### config.mk
export PLATFORM = asap7
export DESIGN_NAME = dual_slope_sequencer
export DESIGN_NICKNAME = d
export VERILOG_FILES = /design/src/rtl/dual_slope_sequencer.sv
export SDC_FILE = /design/constraint.sdc
export NUM_CORES = 1
export LEC_CHECK = 0
export BUFFER_PORTS_ARGS = -buffer_cell BUFx2_ASAP7_75t_R
export CORE_MARGIN = 0.5
export CORE_UTILIZATION = 25
export CORNER = TC
export CTS_CLUSTER_DIAMETER = 50
export CTS_CLUSTER_SIZE = 8
export DETAILED_ROUTE_END_ITERATION = 8
export PLACE_DENSITY = 0.55
export SLEW_MARGIN = 30
export SYNTH_ARGS = -nofsm -noshare
export SYNTH_HDL_FRONTEND = slang
export SYNTH_SLANG_ARGS = --single-unit
### constraint.sdc
# times in ps, capacitances in fF
create_clock -name clk_i -period 350 [get_ports clk_i]
set_input_delay 52.5 -clock clk_i [delete_from_list [all_inputs] [get_ports clk_i]]
set_output_delay 52.5 -clock clk_i [all_outputs]
set_load 3 [all_outputs]
### src/rtl/dual_slope_sequencer.sv
// rtl/dual_slope_sequencer.sv - dual-slope voltmeter conversion sequencer
// Sequences clear, fixed integrate, break, reference deintegrate and result latch.
module dual_slope_sequencer #(
  parameter int INT_CYCLES = 2048,
  parameter int MAX_COUNT  = 4095
) (
  input  logic        clk_i,
  input  logic        rst_n_i,
  input  logic        start_i,
  input  logic        abort_i,
  input  logic        comparator_i,
  input  logic [11:0] measurement_count_i,
  output logic        measurement_en_o,
  output logic        measurement_clear_o,
  output logic        integrate_sw_o,
  output logic        deintegrate_sw_o,
  output logic        busy_o,
  output logic [11:0] result_o,
  output logic        result_valid_o,
  output logic        overrange_o
);

  typedef enum logic [2:0] {
    S_IDLE,
    S_CLEAR,
    S_INTEGRATE,
    S_BREAK,
    S_DEINTEGRATE,
    S_DONE
  } state_t;

  localparam logic [11:0] INT_LAST  = 12'(INT_CYCLES - 1);
  localparam logic [11:0] COUNT_MAX = 12'(MAX_COUNT);

  state_t      state;
  logic [11:0] int_timer;
  logic        comp_meta;
  logic        comp_s;
  logic        at_max;

  // comparator_i comes straight from the analog front end, unrelated to clk_i
  always_ff @(posedge clk_i or negedge rst_n_i) begin
    if (!rst_n_i) begin
      comp_meta <= 1'b0;
      comp_s    <= 1'b0;
    end else begin
      comp_meta <= comparator_i;
      comp_s    <= comp_meta;
    end
  end

  assign at_max = (measurement_count_i == COUNT_MAX);

  always_ff @(posedge clk_i or negedge rst_n_i) begin
    if (!rst_n_i) begin
      state       <= S_IDLE;
      int_timer   <= '0;
      result_o    <= '0;
      overrange_o <= 1'b0;
    end else if (abort_i && (state != S_IDLE)) begin
      state <= S_IDLE;
    end else begin
      case (state)
        S_IDLE: begin
          if (start_i && !abort_i) state <= S_CLEAR;
        end
        S_CLEAR: begin
          int_timer   <= '0;
          overrange_o <= 1'b0;
          state       <= S_INTEGRATE;
        end
        S_INTEGRATE: begin
          int_timer <= int_timer + 12'd1;
          if (int_timer == INT_LAST) state <= S_BREAK;
        end
        S_BREAK: begin
          state <= S_DEINTEGRATE;
        end
        S_DEINTEGRATE: begin
          // a trip takes priority over the limit so an exact MAX_COUNT is not overrange
          if (!comp_s) begin
            result_o <= measurement_count_i;
            state    <= S_DONE;
          end else if (at_max) begin
            result_o    <= COUNT_MAX;
            overrange_o <= 1'b1;
            state       <= S_DONE;
          end
        end
        S_DONE: begin
          state <= S_IDLE;
        end
        default: begin
          state <= S_IDLE;
        end
      endcase
    end
  end

  assign busy_o              = (state != S_IDLE);
  assign measurement_clear_o = (state == S_CLEAR);
  assign integrate_sw_o      = (state == S_INTEGRATE);
  assign deintegrate_sw_o    = (state == S_DEINTEGRATE);
  assign result_valid_o      = (state == S_DONE);
  assign measurement_en_o    = deintegrate_sw_o & comp_s & ~at_max;

endmodule

; Word-level counts from Yosys, hierarchy flattened
; Cells that the tools add are included.
[totals]
regBits = 30
inputBits = 17
output_inout_bits = 19
elab_cells = 47
[classes]
add_sub_neg = 1
n_eq_ne = 13
n_mux = 12
bitwise = 4
n_reduce_logical = 11
[op_table]
columns = operator, n
row1 = $mux W12, 2
row2 = $pmux W12 S2, 1
row3 = $mux W3, 5
row4 = $pmux W3 S5, 1
row5 = $add A12 B1 Y12 const B, 1
row6 = $eq A12 B11 Y1 const B, 1
row7 = $eq A12 B12 Y1 const B, 1
row8 = $eq A3 B2 Y1 const B, 2
row9 = $eq A3 B3 Y1 const B, 2
row10 = $ne A2 B1 Y1 const B, 3
row11 = $reduce_and A3 Y1, 2
row12 = $ne A4 B2 Y1 const B, 1
row13 = $reduce_and A4 Y1, 1
row14 = $reduce_bool A2 Y1, 2
row15 = $eq A3 B1 Y1 const B, 1
row16 = $logic_not A3 Y1, 1
row17 = $ne A3 B1 Y1 const B, 1
row18 = $ne A3 B3 Y1 const B, 1
row19 = $reduce_bool A3 Y1, 1
row20 = $and A1 B1 Y1, 2
row21 = $logic_and A1 B1 Y1, 2
row22 = $mux W1, 2
row23 = $not A1 Y1, 2
row24 = $pmux W1 S2, 1
row25 = 2 further kinds, 2

; Logic depth before layout (Yosys ltp)
; Gate-level depths: netlist of the first run.
[depth]
ltp_word = 5
ltp_mapped = 6
ltp_nobuf = 5

; Least setup slack after synthesis of the first run
; No wires, ideal clock.
[synth_path]
kind = register -> register
start = reg int_timer[0]
end = reg int_timer[4]
setup_ps = 18.5
arrival_time_ps = 237.9
required_ps = 331.5
path_slack_ps = 93.6
stages_incl_launch_ff = 6
n_path_buf = 1
period_less_slack_ps = 256.4
path_cell_list = DFFASRHQNx1 > OR4x1 > OR4x1 > BUFx6f > XOR2x2 > AND2x4
[synth_between]
elab_chain_len = 2
[synth_lines]
columns = item, line_no
row1 = "start, declared", 36  ; logic [11:0] int_timer;
row2 = "start signal, assigned", 73  ; int_timer <= int_timer + 12'd1;
row3 = $add A12 B1 Y12, 73
row4 = $pmux W12 S2, 63  ; case (state)
; Every way passes these cells.
; A chain may end at the register's enable or synchronous reset.

; Worst setup path after layout of the first run
[layout_path]
start = reg state[0]
end = out measurement_en_o
[layout_between]
elab_chain_len = 3
[layout_lines]
columns = item, line_no
row1 = "start, declared", 35  ; state_t state;
row2 = "start signal, assigned", 56  ; state <= S_IDLE;
row3 = "start signal, assigned", 61  ; state <= S_IDLE;
row4 = "start signal, assigned", 65  ; if (start_i && !abort_i) state <= S_CLEAR;
row5 = $eq A3 B3 Y1, 103  ; assign deintegrate_sw_o = (state == S_DEINTEGRATE);
row6 = $and A1 B1 Y1 (2 in a row), 105  ; assign measurement_en_o = deintegrate_sw_o & comp_s & ~at_max;
row7 = "end, declared", 13  ; output logic measurement_en_o,
; Every way passes these cells.

==> run summary, run 1 <==
final cell count without fillers: 279
post-DR wirelength/cell: 1.37 um
Mapped Cells: 144
NumNets Final: 227
maximum vdd drop: 2.30 mV
Hold Crit Class: in2reg
CP arrival: 239 ps
endpoints failing setup: 0
die area: 109 um^2
FMAX: 3430 MHz
DR pass1 iterations: 2
critical path class: reg2out
Rows: 34
Die H: 10.4 um
PwrDens: 11000 nW/um^2
Max Fanout on Critical Path: 8
HPWL after DPL: 287 um
total gr overflow: 0
Worst-path clk slew: 32 ps
I/O pins: 36
Buffers on Ports: 35
Routed WL: 383 um
clock sink count: 30
Via-to-Cell Ratio: 5.42
GRT Resource Usage Total: 0.0464
worst skew pair latency: 51 ps
# fillers: 441
register area: 11.4 um^2
pre-CTS WS: 74.0 ps
Ys Warns: 1
Worst slew margin: 0.573
synthesized area: 22.3 um^2
Yosys top cell area share: 0.510
Yosys cell types: 30
setup TNS: 0 ps
clk_skew: 5.03 ps
Yosys top cell by area: DFFASRHQNx1
Core ar.: 86.3 um^2
sequential area share after synthesis: 0.510
GP Congestion: 0.499
share of cells above drive strength 1: 0.374
Final WS setup: 58.2 ps
RSZ-0062 raised after global routing: no
Worst Path Required: 298 ps
Slew @ Worst Pin: 137 ps
outcome: completed
CP startpoint kind: register
H-tree Lvls: 2
minimum clock period: 292 ps
vias: 1513
total CTS buffers: 5
Initial DRC Count: 72
root buffer selected by CTS: BUFx2
Max Slew Vio Count: 0
Post-DRT Antenna Nets: 0
Mean Syn Cell Area: 0.155 um^2
Die X: 10.4 um
final core occ: 0.327
area occupied by multi-input gates: 9.03 um^2
Main synth FF type: DFFASRHQNx1
endpoints failing hold: 0
DRC: 0
Leakage Power: 0.0184 uW
Final Cycle Share: 0.834
top cells by area in the synthesized netlist: DFFASRHQNx1 51%, OA22x2 7.8%, INVx1 4.9%
area delta synth->final: 26.4%
CTS tree: done
first-pass GRT wire length: 658 um
Clock Path Buffers: 2
Initial Util: 0.259
Antenna diodes: 0
Pwr Total: 310 uW
vias in the first global route: 1506
placed cells: 270
Async SR Flop Fraction: 1.00
Critical Path End Type: primary output
max cap viols: 0
FF+latch count, synth: 30
largest net degree at the start of global routing: 31
==> placed cells by master, fill, tap and decap left out, drive strengths merged, types with 2 or more instances in the layout <==
master	n
AND2	3
AND3	13
AND4	4
AO21	2
AO31	2
BUF	42
DFFASRHQN	30
INV	28
NAND2	4
NOR2	4
OA21	3
OA22	12
OAI21	6
OR2	3
OR3	10
OR4	8
OR5	2
TIEHI	30
XOR2	2
==> cell families after synthesis <==
kind of cell | after synthesis | synth area share
flops | 30 | 0.510
compound gates | 27 | 0.163
xor+xnor | 3 | 0.0222
other cells | 1 | 0.00196
buf+inv | 32 | 0.0837
simple gates | 51 | 0.220
==> metrics by stage <==
stage,instance area [um^2],hold slack [ps]
after global routing,28.2,11.6
after CTS,28.2,15.1
final,28.2,16.9
after global placement,27.4,47.0
after detailed placement,27.4,46.9
after floorplan,23.6,31.3
==> final timing paths <==
path	slack, ps	from	endpoint	cells past startpoint
worst max-delay path	58	state[0]	measurement_en_o	4
worst min-delay path	17	comparator_i	comp_meta	2
worst max register to register	70	int_timer[0]	int_timer[4]	4
worst min register to register	39	comp_meta	comp_s	1
max in group asynchronous	298	rst_n_i	result_o[10]	1
min in group asynchronous	17	rst_n_i	int_timer[9]	1
==> per-layer routing <==
metal | global-route usage | up-vias | routed length (um)
M7 | 0 | - | 0
M6 | 0 | 0 | 0
M5 | 0.0221 | 0 | 23
M4 | 0.0162 | 31 | 20
M3 | 0.0914 | 62 | 181
M2 | 0.0980 | 825 | 158
M1 | - | 595 | -
==> synth_stat cells, types with 3 or more instances <==
master / number
OA22x2: 12
OA21x2: 3
AND3x2: 6
OR4x1: 7
DFFASRHQNx1: 30
AND3x1: 7
NAND2x1: 4
AND4x1: 4
BUFx6f: 3
NOR2x1: 4
OR3x1: 9
INVx1: 25
OAI21x1: 6
==> critical path, cell delays in order, from the launching register on <==
cell         delay, ps
DFFASRHQNx1         92
NAND2x1             23
OR4x1               41
INVx1                9
BUFx2               22
==> report_power, final <==
part / total (uW) / leakage (uW) / switching (uW) / internal (uW)
Combinational: 116 / 0.0131 / 59.8 / 56.2
Clock: 62.5 / 0.000733 / 36.2 / 26.4
Sequential: 131 / 0.00459 / 17.3 / 114
Total: 310 / 0.0184 / 113 / 196
==> flip-flops by register name (all words and copies together), names as in the netlist <==
register and cells:
overrange_o 1, comp_meta 1, comp_s 1, result_o 12, state 3, int_timer 12
==> cell type report <==
type                       count  share of cell area
inverter                      26              0.0424
clock inverter                 2             0.00517
tie                           30              0.0465
sequential                    30               0.403
multi-input combinational     81               0.320
timing repair buffer          36              0.0931
clock buffer                   6              0.0191
tap                           68              0.0703
==> what timing repair did <==
action / in CTS / in global routing
setup endpoints to repair: 0 / 0
setup buffers: 0 / 0
hold buffers: 1 / 0
endpoints found under the hold margin: 1 / 0
gates resized for setup: 0 / 0
Power figures use the tool's default switching activity.
==> run 2, diff against run 1 <==
PLACE_DENSITY = 0.57   (was 0.55)
clock period = 260 ps   (was 350 ps; I/O delays follow)
==> run 2 against run 1 <==
Net effect: die area unchanged; global-route usage grew 0.19 points; utilization is 1.7 points higher; combinational power up 64%; sequential share of layout area down 2.0 points; critical endpoint unchanged.
==> run summary, run 2 (synthesis results as in run 1) <==
outcome: completed
RSZ-0062 raised after global routing: yes
R2R setup slack: 8 ps (-62 ps)
clk_skew: 5.41 ps (+0.386 ps)
Max Fanout on Critical Path: 6 (-2)
Antenna diodes: 0 (unchanged)
Initial DRC Count: 43 (-40%)
largest net degree at the start of global routing: 31 (unchanged)
minimum clock period: 257 ps
Buffers on Ports: 35 (unchanged)
Final Cycle Share: 0.990
vias: 1585 (+4.8%)
final core occ: 0.344 (+0.0174)
endpoints failing hold: 0 (unchanged)
# fillers: 422 (-4.3%)
DR WL M3: 191 um (+5.5%)
FMAX: 3880 MHz
maximum vdd drop: 3.62 mV (+57%)
GRT Resource Usage Total: 0.0482 (+0.00187)
root buffer selected by CTS: BUFx2
die area: 109 um^2 (unchanged)
Worst Path Required: 221 ps (-76 ps)
setup TNS: 0 ps (unchanged)
first-pass GRT wire length: 691 um (+5.0%)
I/O pins: 36 (unchanged)
slowest CP cell: DFFASRHQNx1
Worst slew margin: 0.582 (+0.00869)
Routed WL: 405 um (+5.7%)
Rows: 34 (unchanged)
critical path class: reg2out
Clock Path Buffers: 2 (unchanged)
HPWL after DPL: 304 um (+6.2%)
most frequent cells in the layout: 40 x BUFx2, 30 x DFFASRHQNx1, 30 x TIEHIx1
PwrDens: 14700 nW/um^2 (+34%)
slowest cell delay on critical path: 64 ps (-28 ps)
share of cells above drive strength 1: 0.427 (+0.0529)
biggest regs: int_timer: 12 flops, result_o: 12 flops, state: 3 flops
Slew @ Worst Pin: 134 ps (-2.78 ps)
Initial Util: 0.259 (unchanged)
H-tree Lvls: 2 (unchanged)
Worst-path clk slew: 30 ps (-2 ps)
CTS tree: done
Critical Path End Type: primary output
Worst R2R Start: state[0]
Leakage Power: 0.0212 uW (+15%)
DR pass1 iterations: 3 (+1)
reg2reg end: int_timer[2]
CP arrival: 218 ps (-21 ps)
Die X: 10.4 um (unchanged)
r2r worst-path depth: 5 (+1)
Die H: 10.4 um (unchanged)
Buf+Inv Stages, Crit Path: 3 (+1)
CP dominant cell by count: BUFx3
Post-DRT Antenna Nets: 0 (unchanged)
Core ar.: 86.3 um^2 (unchanged)
worst hold slack: 4.57 ps (-12.3 ps)
DRT M2 WL: 170 um (+7.6%)
NumNets Final: 244 (+7.5%)
Via-to-Cell Ratio: 5.37 (-0.92%)
DR WL M4: 24 um (+20%)
clock sink count: 30 (unchanged)
worst skew pair latency: 50 ps (about the same)
total gr overflow: 0 (unchanged)
most common cell after layout, fill and taps aside: BUFx2
CP startpoint kind: register
delay-heaviest family, CP: flip-flops
DRC: 0 (unchanged)
GP Congestion: 0.499 (about the same)
area delta synth->final: 33.1%
Max Slew Vio Count: 0 (unchanged)
vias in the first global route: 1551 (+3.0%)
endpoints failing setup: 0 (unchanged)
max cap viols: 0 (unchanged)
Hold Crit Class: in2async
total CTS buffers: 5 (unchanged)
crit-path cells: BUFx3, NAND2x2, OR4x1, INVx1, BUFx3
post-DR wirelength/cell: 1.37 um (about the same)
==> run 2: cell count changes in the layout (fill, tap and decap cells not counted) <==
cell     before  now
BUFx3         0   18
BUFx2        41   40
INVx3         2    1
NAND2x1       4    3
NAND2x2       0    1
OR4x1         7    6
OR4x2         1    2
==> run 2: final cells by class <==
class / instances / area [um^2] / area share
Clock buffer: 6 / 0.539 / 0.0182
Sequential cell: 30 / 11.4 / 0.383
Tap cell: 68 / 1.98 / 0.0668
Inverter: 26 / 1.20 / 0.0403
Clock inverter: 1 / 0.0729 / 0.00245
Timing Repair Buffer: 53 / 4.13 / 0.139
Multi-Input combinational cell: 81 / 9.10 / 0.306
Tie cell: 30 / 1.31 / 0.0442
==> run 2: how the worst max path moves through the flow <==
stage | startpoint | to | slack, ps | cells after the start
after floorplan | int_timer[0] | int_timer[4] | 4 | 5
after global placement | int_timer[2] | int_timer[4] | 13 | 4
after detailed placement | int_timer[2] | int_timer[4] | 11 | 4
after CTS | state[0] | int_timer[4] | 1 | 5
after global routing | state[1] | measurement_en_o | -7 | 5
final | state[1] | measurement_en_o | 3 | 5
==> run 2: per-stage QoR <==
stage	area (um^2)	worst slack (ps)	total power (uW)	std cells
3_3_place_gp	28.5	13.4	355	282
3_5_place_dp	28.5	10.7	355	282
2_1_floorplan	23.6	3.60	296	173
5_1_grt	29.7	-7.38	455	295
4_1_cts	29.6	1.24	441	294
6_report	29.7	2.53	438	295
==> run 2: routing by layer <==
layer  vias up  GRT usage  share of wire
M7           -          0              0
M2         849      0.115           0.42
M5           0     0.0187          0.047
M6           0          0              0
M3          77     0.0914           0.47
M4          31     0.0121          0.059
M1         628          -              -
==> run 2: power breakdown <==
group	switching, uW	total (uW)	internal [uW]	leakage [uW]
Sequential	14.0	167	153	0.00459
Clock	46.1	80.1	34.0	0.000657
Combinational	96.2	190	94.1	0.0160
==> run 2: timing repair <==
item / 4_1_cts / 5_1_grt
pin swaps: 2 / 0
endpoints found under the setup margin: 4 / 6
setup buffers: 4 / 0
hold buffers: 1 / 1
hold endpoints to repair: 1 / 1
gates resized for setup: 2 / 2
==> run 2: worst register-to-register path: cells and delay by family, from the launching register on <==
kind	cells	stage delay [ps]
buffers and inverters	1	25
flip-flops	1	65
XOR/XNOR	2	64
AND/OR/NAND/NOR	2	80
